$ cat src/rtl/mux_pkg.sv
// Shared constants and helpers for the N:1 stream multiplexer.
// Optional channel mask: define MUX_CH_MASK_EN.
package mux_pkg;

    localparam logic MODE_DIRECT = 1'b0;
    localparam logic MODE_SCAN   = 1'b1;

    // Upper bound on channel count supported by the mask search.
    localparam int MAXCH = 64;

    // Next enabled channel after cur, searching cur+1, cur+2, ... with
    // wrap at nch. Returns cur unchanged when no channel is enabled.
    function automatic int next_ch(input int cur,
                                   input logic [MAXCH-1:0] mask,
                                   input int nch);
        int  res;
        int  idx;
        bit  found;
        res   = cur;
        found = 1'b0;
        for (int i = 1; i <= MAXCH; i++) begin
            idx = cur + i;
            if (idx >= nch) idx = idx - nch;
            if (!found && i <= nch && idx < MAXCH) begin
                if (mask[idx]) begin
                    res   = idx;
                    found = 1'b1;
                end
            end
        end
        return res;
    endfunction

endpackage

$ cat src/rtl/mux_scan_ctr.sv
// Scan counter, registered mode and scan-entry detect.
// Optional channel mask: define MUX_CH_MASK_EN.
module mux_scan_ctr
    import mux_pkg::*;
#(
    parameter int NCH  = 8,
    parameter int SELW = $clog2(NCH)
) (
    input  logic            clk,
    input  logic            rst,
    input  logic            mode_i,
    input  logic            cap_i,
`ifdef MUX_CH_MASK_EN
    input  logic [NCH-1:0]  ch_en_i,
`endif
    output logic [SELW-1:0] ch_o,
    output logic            any_en_o
);

    logic [SELW-1:0]  cnt_q, cnt_d;
    logic             mode_q;
    logic             entry;
    logic [MAXCH-1:0] mask;

    // Widen the enable mask to the search width used by next_ch.
    always_comb begin
        mask = '0;
`ifdef MUX_CH_MASK_EN
        mask[NCH-1:0] = ch_en_i;
`else
        mask[NCH-1:0] = '1;
`endif
    end

    assign any_en_o = |mask;
    assign entry    = (mode_i == MODE_SCAN) && (mode_q == MODE_DIRECT);

    // On scan entry the channel restarts at the lowest enabled index.
    always_comb begin
        if (entry) ch_o = SELW'(next_ch(NCH - 1, mask, NCH));
        else       ch_o = cnt_q;
    end

    // Step on a scan capture; otherwise latch the active channel so an
    // entry cycle without a capture still leaves the counter at its start.
    always_comb begin
        cnt_d = cnt_q;
        if (mode_i == MODE_SCAN) begin
            if (cap_i) cnt_d = SELW'(next_ch(int'(ch_o), mask, NCH));
            else       cnt_d = ch_o;
        end
    end

    // Counter and mode history registers.
    always_ff @(posedge clk) begin
        if (rst) begin
            cnt_q  <= '0;
            mode_q <= MODE_DIRECT;
        end else begin
            cnt_q  <= cnt_d;
            mode_q <= mode_i;
        end
    end

endmodule

$ cat src/rtl/mux_nto1_stream.sv
// N-channel registered mux with a valid/ready output stage.
// Optional channel mask: define MUX_CH_MASK_EN.
module mux_nto1_stream
    import mux_pkg::*;
#(
    parameter int WIDTH = 8,
    parameter int NCH   = 8,
    parameter int SELW  = $clog2(NCH)
) (
    input  logic                 clk,
    input  logic                 rst,
    input  logic [NCH*WIDTH-1:0] d,
    input  logic [SELW-1:0]      sel,
    input  logic                 mode,
`ifdef MUX_CH_MASK_EN
    input  logic [NCH-1:0]       ch_en,
`endif
    input  logic                 in_valid,
    output logic                 in_ready,
    output logic [WIDTH-1:0]     y,
    output logic [SELW-1:0]      y_ch,
    output logic                 y_err,
    output logic                 out_valid,
    input  logic                 out_ready
);

    logic [WIDTH-1:0] y_q, y_d;
    logic [SELW-1:0]  ych_q, ych_d;
    logic             err_q, err_d;
    logic             ov_q, ov_d;

    logic [SELW-1:0]  scan_ch;
    logic             any_en;
    logic [SELW-1:0]  ch;
    logic [31:0]      ch_ext;
    logic [WIDTH-1:0] data;
    logic             ch_ok;
    logic             fire;

    mux_scan_ctr #(
        .NCH  (NCH),
        .SELW (SELW)
    ) u_scan (
        .clk      (clk),
        .rst      (rst),
        .mode_i   (mode),
        .cap_i    (fire),
`ifdef MUX_CH_MASK_EN
        .ch_en_i  (ch_en),
`endif
        .ch_o     (scan_ch),
        .any_en_o (any_en)
    );

    assign ch     = (mode == MODE_SCAN) ? scan_ch : sel;
    assign ch_ext = 32'(ch);

    // A scan with nothing enabled must not capture.
    assign in_ready = (~ov_q | out_ready)
                    & ~((mode == MODE_SCAN) & ~any_en);
    assign fire     = in_valid & in_ready;

    // Data select; out-of-range or disabled channels yield zero.
    always_comb begin
        data  = '0;
        ch_ok = 1'b0;
        for (int k = 0; k < NCH; k++) begin
            if (ch_ext == 32'(k)) begin
`ifdef MUX_CH_MASK_EN
                ch_ok = ch_en[k];
`else
                ch_ok = 1'b1;
`endif
                if (ch_ok) data = d[k*WIDTH +: WIDTH];
            end
        end
    end

    // Output stage: load on capture, drop valid when drained, else hold.
    always_comb begin
        y_d   = y_q;
        ych_d = ych_q;
        err_d = err_q;
        ov_d  = ov_q;
        if (fire) begin
            y_d   = data;
            ych_d = ch;
            err_d = ~ch_ok;
            ov_d  = 1'b1;
        end else if (ov_q && out_ready) begin
            ov_d  = 1'b0;
        end
    end

    // Output registers.
    always_ff @(posedge clk) begin
        if (rst) begin
            y_q   <= '0;
            ych_q <= '0;
            err_q <= 1'b0;
            ov_q  <= 1'b0;
        end else begin
            y_q   <= y_d;
            ych_q <= ych_d;
            err_q <= err_d;
            ov_q  <= ov_d;
        end
    end

    assign y         = y_q;
    assign y_ch      = ych_q;
    assign y_err     = err_q;
    assign out_valid = ov_q;

endmodule

$ cat config.mk
export PLATFORM = ihp-sg13g2
export DESIGN_NAME = mux_nto1_stream
export DESIGN_NICKNAME = d
export VERILOG_FILES = /design/src/rtl/mux_pkg.sv /design/src/rtl/mux_scan_ctr.sv /design/src/rtl/mux_nto1_stream.sv
export SDC_FILE = /design/constraint.sdc
export NUM_CORES = 1
export LEC_CHECK = 0
export BUFFER_PORTS_ARGS = -buffer_cell sg13g2_buf_2
export CAP_MARGIN = 10
export CORE_MARGIN = 22
export CORE_UTILIZATION = 52
export CTS_BUF_LIST = sg13g2_buf_4
export DETAILED_ROUTE_END_ITERATION = 10
export PLACE_DENSITY = 0.93
export SKIP_LAST_GASP = 1
export SYNTH_ARGS = -nofsm -noshare
export SYNTH_HDL_FRONTEND = slang
export SYNTH_SLANG_ARGS = --single-unit
$ cat constraint.sdc
create_clock -name clk -period 3.52 [get_ports clk]
set_clock_uncertainty 0.15 [all_clocks]
set_input_delay 0.352 -clock clk [delete_from_list [all_inputs] [get_ports clk]]
set_output_delay 0.352 -clock clk [all_outputs]
set_load 0.01 [all_outputs]
Word level (Yosys, flattened, before mapping)
Memories as Yosys holds them, arrays and structs flattened.
Cells that the tools add are included.
{ "word_totals": {"n_memories": 8, "output_inout_bits": 14, "ff_bits": 17, "inputBits": 72, "romBits": 512} }
{ "mem_list": {"columns": ["name", "words", "width", "read_ports", "rd_ports_with_merged_regs", "write_ports", "line", "source"], "rows": [
  ["(no name shown)", 64, 1, 1, 0, 0, "mux_pkg.sv:25", "if (mask[idx]) begin"],
  ["(no name shown)", 64, 1, 1, 0, 0, "mux_pkg.sv:25", null],
  ["(no name shown)", 64, 1, 1, 0, 0, "mux_pkg.sv:25", null],
  ["(no name shown)", 64, 1, 1, 0, 0, "mux_pkg.sv:25", null],
  ["(no name shown)", 64, 1, 1, 0, 0, "mux_pkg.sv:25", null],
  ["(no name shown)", 64, 1, 1, 0, 0, "mux_pkg.sv:25", null],
  ["2 more memories", null, null, null, null, null, null, null]
]} }
{ "classes": {"addsub": 16, "reduce_logical": 18, "n_mux": 109, "eq_ne": 7, "order_cmp": 24, "n_bitwise": 5} }
{ "ops": {"columns": ["op", "count"], "rows": [
  ["$mux 32", 24],
  ["$lt 32x8->1 const B", 16],
  ["$ge 32x5->1 const B", 8],
  ["$sub 32x5->32 const B", 8],
  ["$mux 3", 22],
  ["$mux 8", 8],
  ["$mux 1", 55],
  ["$logic_not 32->1", 1],
  ["$add 3x3->4 const B", 4],
  ["$eq 3x3->1 const B", 4],
  ["$logic_and 1x1->1", 9],
  ["$add 3x2->4 const B", 2],
  ["$logic_not 1->1", 7],
  ["$eq 3x2->1 const B", 2],
  ["$add 3x4->5 const B", 1],
  ["$add 3x1->4 const B", 1],
  ["$eq 3x1->1 const B", 1],
  ["$not 1->1", 3],
  ["$reduce_bool 2->1", 1],
  ["$and 1x1->1", 1],
  ["$or 1x1->1", 1]
]} }

Logic depth before layout (Yosys ltp)
Gate-level depths: netlist of the first run.
{ "depth": {"depth_word": 51, "mapped_depth": 8, "depth_no_buf": 6} }

Hierarchy
From an unflattened synthesis of the first run, not the netlist that was laid out.
{ "unflattened": {"cells_unflattened": 164, "hier_area_um2": 2527.2} }
{ "modules_own_cells": {"columns": ["module", "instances", "cells_each", "seq_area_each_um2", "area_per_inst_um2"], "rows": [
  ["mux_nto1_stream", 1, 135, 587.9, 2111.8],
  ["mux_scan_ctr", 1, 29, 196.0, 415.5]
]} }

Worst setup path before layout of the first run
OpenSTA, ideal clock, no wires.
{ "synth_path": {"kind": "input to register", "from": "input mode", "to": "register y_q[2] (netlist: y[2])", "setup_slack_ns": 2.058, "stages": 6, "arrival_ns": 1.177, "cell_sequence": "buf_8 > o21ai_1 > buf_8 > mux2_1 > a221oi_1 > a221oi_1"} }
{ "synth_via": {"elab_chain_cells": 12} }
{ "synth_lines": {"columns": ["element", "line", "source"], "rows": [
  ["start: declaration", "mux_nto1_stream.sv:14", "input logic mode,"],
  ["$logic_and 1x1->1", "mux_scan_ctr.sv:36", "assign entry = (mode_i == MODE_SCAN) && (mode_q == MODE_DIRECT);"],
  ["$mux 3", "mux_scan_ctr.sv:40", "if (entry) ch_o = SELW'(next_ch(NCH - 1, mask, NCH));"],
  ["$mux 3 *", "mux_nto1_stream.sv:55", "assign ch = (mode == MODE_SCAN) ? scan_ch : sel;"],
  ["$logic_not 32->1", "mux_nto1_stream.sv:68", "if (ch_ext == 32'(k)) begin"],
  ["$mux 8 (7 in a row)", "mux_nto1_stream.sv:68", null],
  ["$mux 8 *", "mux_nto1_stream.sv:68", null],
  ["end signal: assignment", "mux_nto1_stream.sv:103", "y_q <= y_d;"],
  ["end: declaration", "mux_nto1_stream.sv:27", "logic [WIDTH-1:0] y_q, y_d;"]
]} }
Mark *: on every way between the ends. The rest lies on a longest branch, timed or not.
A chain may end at the register's enable or synchronous reset.

Final worst setup path of the first run
{ "layout_path": {"from": "input mode", "to": "register y_q[1] (netlist: y[1])"} }
The elaborated chain is that of the path after synthesis.

==> results of run 1 <==
==> flip-flops by register name (all words and copies together), names as in the netlist <==
| name | flops |
|---|---|
| out_valid | 1 |
| u_scan.cnt_q | 3 |
| u_scan.mode_q | 1 |
| y | 8 |
| y_ch | 3 |
==> metal layers <==
layer,GRT usage [%],vias to the layer above,share of wire [%]
Metal3,13.5,90,46
Metal1,-,871,-
Metal4,0.502,0,6.2
Metal2,22.2,773,48
Metal5,0,-,0
==> worst paths after layout <==
kind,start,to,slack [ps],depth (start not counted)
worst min register to register,y[3],y[3],150,2
worst max register to register,u_scan.cnt_q[1],y[1],1860,7
worst max-delay path,mode,y[1],1700,8
worst min-delay path,y[3],y[3],150,2
==> metrics by stage <==
stage	power (mW)	util (%)	setup WS (ps)	instance area [um2]	std cells
5_1_grt	0.484	72.5	1550	3390	287
2_1_floorplan	0.320	-	2060	2600	198
4_1_cts	0.464	72.5	1690	3390	287
6_report	0.463	72.5	1700	3390	287
3_5_place_dp	0.367	71.0	1510	3310	282
3_3_place_gp	0.364	71.0	1600	3310	282
==> report_power, final <==
part	internal (mW)	switching (mW)
Sequential	0.260	0.00475
Combinational	0.0516	0.0499
Clock	0.0520	0.0450
Total	0.363	0.0996
==> worst register-to-register path, stage by stage (launching register included) <==
cell and delay (ps):
dfrbpq_1 270, nand3_1 110, o21ai_1 190, buf_1 260, mux2_1 200, a221oi_1 120, nor2b_1 150, a221oi_1 90
==> layout make-up <==
type,instances,share of cell area [%]
Multi-Input combinational cell,140,43.8
Timing Repair Buffer,98,25.5
Sequential cell,16,23.1
Tie cell,17,3.64
Clock buffer,5,2.14
Inverter,11,1.82
==> synth_stat cells <==
cell type and count:
a21o_1 11, a21o_2 1, a21oi_1 12, a221oi_1 11
a22oi_1 15, and2_1 9, and3_1 2, and4_1 5
buf_1 5, buf_2 7, buf_8 2, dfrbpq_1 16
inv_1 10, inv_2 1, mux2_1 8, nand2_1 9
nand2b_1 9, nand3_1 11, nand4_1 1, nor2_1 13
nor2b_1 8, nor3_1 6, nor4_1 3, o21ai_1 4
or2_1 1, or4_1 1, tiehi 1, tielo 1
==> cell families after synthesis <==
family	count (synthesis)	synth area share [%]
compound gates	54	25.0
buf+inv	25	8.38
flops	16	31.5
mux	8	5.83
other cells	2	0.583
simple gates	78	28.7
==> results by group, run 1 <==
Clocking
  • Clock Sinks: 16
  • Post-CTS Setup Inserts: 0
  • Worst-path clk slew: approximately 40 ps
  • CTS buffer count: 5
  • CTS tree: built
  • Max clock buf depth: 2
  • Root Buffer: buf_4
  • H-tree levels: 2
  • CTS resizes: 0
  • # hold bufs at CTS: 0
  • Clock latency on the worst-skew pair: roughly 190 ps

Placed design
  • Routability Congestion: 0.582
  • Post-DP HPWL: 6670 um
  • PortBufs: 84

Timing
  • RSZ-0062 raised after global routing: false
  • Final min period: about 1800 ps
  • Tcrit/Tclk final: approximately 52%
  • Final Hold Vio Count: 0
  • Final setup TNS: 0 ps
  • Slew HR: a little over four fifths
  • Fin. max-slew vios: 0
  • Max-fanout violation count: 0
  • Hold slack: roughly 150 ps
  • Worst slew pin tran: 408 ps
  • Fmax: roughly 550 MHz
  • Setup violators final: 0

Detailed routing
  • Wl on Metal2: approximately 3800 um
  • Routed Metal4 length: roughly 490 um
  • DRT Pass-1 Iters: 4
  • Routed wire per std cell: around 28 um
  • Routed wire length: roughly 7900 um
  • DR WL Metal3: roughly 3600 um
  • DRC: 0
  • Via Count: roughly 1700
  • Final ANT Viol Nets: 0
  • Initial DRC count: around 120
  • Number of vias per cell: 6.04

Setup path
  • Worst path slowest cell: o21ai_1
  • CP max FO: 8
  • Worst EP arrival: 1730 ps
  • Worst Path Required: 3430 ps
  • Worst Path Buf+Inv: 3
  • Worst path max stage delay: ~360 ps
  • Crit. End Element: flip-flop
  • Family with the most delay on the worst path: compound AO/OA/AOI/OAI gates
  • WS Path Type: input port to flip-flop
  • Critical path, cell by cell: buf_2 -> buf_1 -> o21ai_1 -> buf_1 -> mux2_1 -> a221oi_1 -> nor2b_1 -> a221oi_1
  • Setup crit start kind: input port

Finish
  • Filler cells: ~240
  • Area Growth Syn to Fin: 36.1%
  • Register Area: between 700 and 800 um2
  • Commonest non-fill, non-tap cells in the layout: buf_2 (84), dfrbpq_1 (16), tiehi (16)
  • Multi-input logic area: 0.00148 mm2
  • Inserted Diodes: 0
  • Fraction of layout cells with a size suffix above 1: 31.7%
  • Nets: approximately 360
  • Most common cell after layout, fill and taps aside: buf_2

Yosys
  • Mapped Avg Cell Area: 13.6 um2
  • Register area share after synthesis: between 30% and 40%
  • Top cell type's share of synthesized area: between 30% and 40%
  • Post-Syn Instances: about 180
  • Post-Syn Area: about 0.0025 mm2
  • Netlist cell types: 28
  • Synth warn: 1
  • Post-synth top area cell: dfrbpq_1
  • FF+latch count, synth: 16
  • Synth area leaders: dfrbpq_1 (31%), a22oi_1 (6.5%), a221oi_1 (6.4%)

Floorplan
  • Placement Rows: 18
  • Height of the chip: around 110 um
  • Tap cell count: 0
  • Die area: ~0.013 mm2
  • Core area: approximately 0.0047 mm2
  • Die Wd: 113 um
  • Initial Util: between 50 and 60%
  • I/O pin count: 86

Global route
  • Largest net degree at the start of global routing: 9
  • First-pass GRT wire length: 11900 um
  • Grt total ovfl: 0
  • Vias in the first global route: 1814
  • Antenna violations before repair: 0
  • All-Layer GR Usage: just under 9%

Power
  • VDD IR max: 0.00103 V
  • Pleak: about 98 nW
  • Power per cell area: 137 mW/mm2

Hold path
  • HP Class: flip-flop to flip-flop

Status
  • Status: complete, no violations

Run
  • Number of max-cap violations: 0
Note: power is estimated with default switching activity, not from simulation.
==> run 2: changes to the inputs <==
--- a/config.mk
+++ b/config.mk
@@ -5,13 +5,14 @@
 export SDC_FILE = /design/constraint.sdc
 export NUM_CORES = 1
 export LEC_CHECK = 0
+export ABC_AREA = 1
 export BUFFER_PORTS_ARGS = -buffer_cell sg13g2_buf_2
 export CAP_MARGIN = 10
 export CORE_MARGIN = 22
-export CORE_UTILIZATION = 52
+export CORE_UTILIZATION = 49
 export CTS_BUF_LIST = sg13g2_buf_4
 export DETAILED_ROUTE_END_ITERATION = 10
-export PLACE_DENSITY = 0.93
+export PLACE_DENSITY = 0.86
 export SKIP_LAST_GASP = 1
 export SYNTH_ARGS = -nofsm -noshare
 export SYNTH_HDL_FRONTEND = slang
==> constraint.sdc (replaced) <==
create_clock -name clk -period 1.9 [get_ports clk]
set_clock_uncertainty 0.15 [all_clocks]
set_input_delay 0.19 -clock clk [delete_from_list [all_inputs] [get_ports clk]]
set_output_delay 0.19 -clock clk [all_outputs]
set_load 0.01 [all_outputs]
==> run 2 against run 1 <==
Synthesized cell count is 32% higher. Critical path type is now flip-flop to flip-flop. First-iteration DRC count is 35% lower. Sequential share of layout area is 1.2 points lower. Core utilization is 4.7 points lower. Worst setup slack worse by 1300 ps. Total power is 83% higher.
==> results by group, run 2 <==
Status
  • Status: complete, no violations

Yosys
  • Post-Syn Instances: around 240
  • Post-synth top area cell: dfrbpq_1
  • Synth area leaders: dfrbpq_1 (29%), nor2b_1 (11%), nor2_1 (11%)
  • Cell with the most instances after synthesis: nor2_1
  • FF+latch count, synth: 16
  • Top cells by count, synth: nor2_1 (39), nor2b_1 (33), inv_1 (29), nor3_1 (27), nand2_1 (24)
  • Top cell type's share of synthesized area: between 20 and 30%
  • Synth warn: 1
  • Synth Flop Type: dfrbpq_1
  • Mapped Avg Cell Area: around 11 um2
  • Netlist cell types: 22
  • Register area share after synthesis: between 20 and 30%
  • Post-Syn Area: between 0.002 and 0.003 mm2

Detailed routing
  • Number of vias per cell: between 5 and 6
  • Via Count: approximately 1800
  • DRC: 0
  • Top Layer Used: Metal4
  • Routed wire per std cell: 21.5 um
  • Wl on Metal2: 4120 um
  • Final ANT Viol Nets: 0
  • DR WL Metal3: approximately 3000 um
  • Routed wire length: approximately 7400 um
  • DRT Pass-1 Iters: 4
  • Initial DRC count: 75
  • Routed Metal4 length: between 200 and 250 um

Setup path
  • Worst Path Required: roughly 1800 ps
  • WS Path Type: flip-flop to flip-flop
  • R2R Setup Slk: 380 ps
  • Worst path max stage delay: approximately 240 ps
  • Family with the most delay on the worst path: simple AND/OR/NAND/NOR gates
  • Setup crit start kind: flip-flop
  • Worst Path Buf+Inv: 2
  • CP max FO: 8
  • Critical path, cell by cell: nand3_1 -> nand2_2 -> buf_1 -> buf_1 -> nor2_1 -> nand2_1 -> nand2_1 -> nor2_1 -> nor2b_1 -> nor2_1
  • Top cell by count, worst path: nor2_1
  • Crit. End Element: flip-flop
  • Worst EP arrival: around 1400 ps
  • Worst path slowest cell: dfrbpq_1

Hold path
  • HP Class: input port to flip-flop

Floorplan
  • Tap cell count: 0
  • Die area: approximately 0.014 mm2
  • Die Wd: 118 um
  • Initial Util: 50.8%
  • Height of the chip: approximately 120 um
  • Placement Rows: 19
  • I/O pin count: 86
  • Core area: 0.00527 mm2

Clocking
  • Max clock buf depth: 2
  • CTS buffer count: 5
  • CTS tree: built
  • Root Buffer: buf_4
  • Clock latency on the worst-skew pair: approximately 180 ps
  • Clock Sinks: 16
  • Post-CTS Setup Inserts: 0
  • Worst-path clk slew: 40 ps
  • # hold bufs at CTS: 0
  • CTS resizes: 0
  • H-tree levels: 2

Global route
  • Antenna violations before repair: 0
  • Grt total ovfl: 0
  • Largest net degree at the start of global routing: 9
  • Vias in the first global route: approximately 1800
  • First-pass GRT wire length: ~11000 um
  • All-Layer GR Usage: under 10%

Timing
  • Final min period: between 1500 and 2000 ps
  • Max-fanout violation count: 0
  • Worst setup margin: roughly 380 ps
  • Setup violators final: 0
  • Tcrit/Tclk final: about four fifths
  • Slew HR: between 80% and 90%
  • Hold slack: ~22 ps
  • Final setup TNS: 0 ps
  • RSZ-0062 raised after global routing: false
  • Worst slew pin tran: between 200 and 300 ps
  • Fin. max-slew vios: 0
  • Fmax: 659 MHz
  • Final Hold Vio Count: 0

Placed design
  • Dpl cell area: about 0.0035 mm2
  • Placed cells: 340
  • PortBufs: 84
  • Routability Congestion: ~0.56
  • Post-DP HPWL: ~6500 um
  • Pre-CTS setup slack: 353 ps

Power
  • Pleak: about 120 nW
  • Net Switching: roughly 180 uW
  • Power per cell area: ~240 mW/mm2
  • VDD IR max: 0.00177 V
  • Clock power share: roughly a fifth
  • Internal Pwr Total: 674 uW
  • Flop pwr share: between 50% and 60%
  • Overall power: 849 uW
  • Combinational share of power: 22.1%
  • Sw frac: between 20% and 30%

Finish
  • Post-route cell area: 0.00358 mm2
  • Fraction of layout cells with a size suffix above 1: 31.9%
  • Inserted Diodes: 0
  • Area Growth Syn to Fin: 33.5%
  • Commonest non-fill, non-tap cells in the layout: buf_2 (84), nor2_1 (39), nor2b_1 (33)
  • Max FFs per register: 8
  • Final Util: between 60% and 70%
  • Filler cells: approximately 320
  • Most common cell after layout, fill and taps aside: buf_2
  • Post-route insts no fill: about 350
  • Nets: between 400 and 500

Run
  • Number of max-cap violations: 0
[run 2: cell types whose count changed in the layout (fill, tap and decap cells not counted), moves of 8 or more]
cell      change
a22oi_1      -15
nor2b_1      +25
inv_1        +19
nand2b_1      -8
a21o_1       -11
nand2_1      +15
nor3_1       +21
and2_1        -9
mux2_1        -8
a221oi_1     -11
o21ai_1       +9
nand2_2      +10
nor2_1       +26
[run 2: worst register-to-register path, stage by stage, from the launching register on]
cell and delay (ps):
dfrbpq_1 240, nand3_1 120, nand2_2 90, buf_1 170, buf_1 200, nor2_1 110, nand2_1 50, nand2_1 70
nor2_1 60, nor2b_1 120, nor2_1 40
[run 2: power by group through the flow]
stage	registers (mW)	logic, mW	clock network, mW
detailed placement	0.495	0.188	0
CTS	0.491	0.188	0.176
global route	0.493	0.207	0.190
finish	0.491	0.188	0.171
global placement	0.495	0.184	0
floorplan	0.498	0.102	0
[run 2: logic make-up after synthesis]
family	Yosys count	synth area share, %
DFF	16	29.3
AOI/OAI and AO/OA	22	7.45
and+or+nand+nor	162	52.3
buffers and inverters	39	10.4
other	2	0.542
[run 2: metal layers]
layer	track usage (%)	up-vias
Metal1	-	962
Metal2	19.8	747
Metal3	11.0	41
Metal4	0	0
Metal5	0	-
[run 2: layout make-up]
type                       instances  area [um2]  area share (%)
clock buffer                       5        72.6            2.03
inverter                          31         176            4.92
multi-input combinational        184        1600            44.7
sequential                        16         784            21.9
tie                               17         123            3.45
timing repair buffer              92         820            22.9
[run 2: worst paths after layout]
check,startpoint,endpoint,cells past startpoint
worst max-delay path,u_scan.mode_q,y[0],10
worst min-delay path,rst,out_valid,2
worst max register to register,u_scan.mode_q,y[0],10
worst min register to register,out_valid,out_valid,2
==> run 3: changes to the inputs <==
--- a/config.mk
+++ b/config.mk
@@ -9,10 +9,10 @@
 export BUFFER_PORTS_ARGS = -buffer_cell sg13g2_buf_2
 export CAP_MARGIN = 10
 export CORE_MARGIN = 22
-export CORE_UTILIZATION = 49
+export CORE_UTILIZATION = 44
 export CTS_BUF_LIST = sg13g2_buf_4
 export DETAILED_ROUTE_END_ITERATION = 10
-export PLACE_DENSITY = 0.86
+export PLACE_DENSITY = 0.82
 export SKIP_LAST_GASP = 1
 export SYNTH_ARGS = -nofsm -noshare
 export SYNTH_HDL_FRONTEND = slang
==> constraint.sdc (replaced) <==
create_clock -name clk -period 1.25 [get_ports clk]
set_clock_uncertainty 0.15 [all_clocks]
set_input_delay 0.125 -clock clk [delete_from_list [all_inputs] [get_ports clk]]
set_output_delay 0.125 -clock clk [all_outputs]
set_load 0.01 [all_outputs]
==> run 3 against run 2 <==
Sequential share of layout area decreased by 1.9 points. Global-route usage decreased by 0.21 points. Sequential power increased by 52%. Count of clock-buffer cells in the layout unchanged. Largest cell class unchanged. First-iteration DRC count increased by 4.0%. Highest routed layer unchanged.
==> results by group, run 3 (synthesized netlist as in run 2, its figures left out) <==
Finish
  • Nets: around 450
  • Max FFs per register: 8
  • Fraction of layout cells with a size suffix above 1: 36.7%
  • Final Util: between 60% and 70%
  • Area Growth Syn to Fin: 47.0%
  • Most common cell after layout, fill and taps aside: buf_2
  • Register Area: a little under 800 um2
  • Commonest non-fill, non-tap cells in the layout: buf_2 (89), nor2_1 (37), inv_1 (29), nor2b_1 (29), nor3_1 (25)
  • Filler cells: 334
  • Multi-input logic area: around 0.0016 mm2
  • Inserted Diodes: 0

Detailed routing
  • Initial DRC count: 78
  • Routed Metal4 length: 224 um
  • DR WL Metal3: between 3000 and 4000 um
  • Routed wire length: just under 8000 um
  • DRT Pass-1 Iters: 4
  • Number of vias per cell: 4.95
  • Routed wire per std cell: 21.3 um
  • DRC: 0
  • Wl on Metal2: 4280 um
  • Via Count: about 1800
  • Final ANT Viol Nets: 0

Global route
  • First-pass GRT wire length: between 10000 and 15000 um
  • Antenna violations before repair: 0
  • Grt total ovfl: 0
  • Vias in the first global route: about 1900
  • Largest net degree at the start of global routing: 9
  • All-Layer GR Usage: 7.19%

Placed design
  • PortBufs: 84
  • Post-DP HPWL: between 6000 and 7000 um
  • Routability Congestion: between 0.5 and 0.6
  • Pre-CTS setup slack: -45.9 ps

Run
  • Number of max-cap violations: 0

Floorplan
  • Die area: about 0.015 mm2
  • Height of the chip: ~120 um
  • Tap cell count: 0
  • Initial Util: 45.6%
  • Die Wd: 122 um
  • Core area: between 0.005 and 0.006 mm2
  • Placement Rows: 20
  • I/O pin count: 86

Timing
  • Max-fanout violation count: 0
  • Worst setup margin: roughly 4.0 ps
  • Fin. max-slew vios: 0
  • RSZ-0062 raised after global routing: true
  • Worst slew pin tran: ~170 ps
  • Final min period: approximately 1200 ps
  • Fmax: between 800 and 900 MHz
  • Setup violators final: 0
  • Tcrit/Tclk final: ~100%
  • Final Hold Vio Count: 0
  • Slew HR: ~93%
  • Final setup TNS: 0 ps

Setup path
  • Worst path slowest cell: dfrbpq_2
  • Worst path max stage delay: roughly 210 ps
  • Crit. End Element: flip-flop
  • WS Path Type: flip-flop to flip-flop
  • Reg2reg path depth: 9
  • CP max FO: 6
  • Setup crit start kind: flip-flop
  • Crit. Startpoint: u_scan.mode_q
  • RR Endpoint: y[7]
  • R2R Setup Slk: between 4 and 5 ps
  • Critical path, cell by cell: nand3_1 -> nand2_2 -> nor2_2 -> nand2_2 -> buf_4 -> nor2b_1 -> nor3_1 -> nor2b_1 -> nor2_1
  • Worst EP arrival: ~1200 ps
  • Worst Path Required: between 1000 and 1500 ps
  • R2r startpoint: u_scan.mode_q

Hold path
  • Min-delay src: out_ready
  • Hold Path Depth: 3
  • HP Class: input port to flip-flop
  • WHS Endpoint: out_valid

Power
  • Pleak: 143 nW
  • Flop pwr share: 55.9%
  • Internal Pwr Total: approximately 1.1 mW
  • VDD IR max: approximately 0.0042 V
  • Clock power share: between 10% and 20%
  • Combinational share of power: about a quarter
  • Power per cell area: ~340 mW/mm2
  • Net Switching: around 280 uW
  • Sw frac: 20.9%

Clocking
  • Worst-path clk slew: around 40 ps
  • Clock Sinks: 16
  • Clock latency on the worst-skew pair: approximately 180 ps
  • CTS tree: built
  • Max clock buf depth: 2
  • H-tree levels: 2
  • CTS buffer count: 5
  • Root Buffer: buf_4

Status
  • Status: complete, no violations
-- run 3: cell count changes in the layout (fill, tap and decap cells not counted), sizes merged --
cell         change
dlygate4sd3      +2
buf             +24
-- run 3: area by class of cell --
class / count / area share (%)
multi-input cells: 184 / 41.9
repair buffers: 118 / 28.5
flip-flops and latches: 16 / 20.1
inverters: 31 / 4.56
tie cells: 17 / 3.14
clock buffers: 5 / 1.84
-- run 3: worst max path at each step --
stage                       to  cells after the start  slack [ps]
after floorplan           y[1]                      9         130
after global placement    y[0]                     12         -20
after detailed placement  y[0]                     12         -50
after CTS                 y[2]                      9           7
after global routing      y[3]                     10         -90
final                     y[7]                      9           4
-- run 3: worst max-delay path: cells and delay by family (launching register included) --
family / cells / cell delay, ps
simple gates: 8 / 640
buf+inv: 1 / 100
flops: 1 / 210
-- run 3: repair_timing --
action | 4_1_cts | 5_1_grt
endpoints found under the setup margin | 7 | 8
gates resized for setup | 3 | 14
endpoints found under the hold margin | 4 | 0
setup buffers | 0 | 14
pin swaps | 0 | 9
hold buffers | 2 | 0
-- run 3: per-stage QoR --
stage	cells	area [um2]	hold WS (ps)	total power [mW]
final	371	3940	29.2	1.34
after global routing	371	3940	30.9	1.40
after CTS	357	3750	19.0	1.32
after detailed placement	350	3640	153	1.05
after global placement	350	3640	148	1.05
after floorplan	256	2790	27.7	0.912
-- run 3: per-layer routing --
metal | global-route usage (%) | share of wire [%]
Metal5 | 0 | 0
Metal4 | 0 | 2.8
Metal3 | 11.2 | 43
Metal2 | 18.5 | 54
-- run 3: power by group through the flow --
stage / clock [mW] / combinational [mW] / sequential [mW]
after floorplan: 0 / 0.155 / 0.757
after global placement: 0 / 0.300 / 0.752
after detailed placement: 0 / 0.303 / 0.752
after CTS: 0.266 / 0.309 / 0.746
after global routing: 0.288 / 0.364 / 0.749
final: 0.257 / 0.332 / 0.747
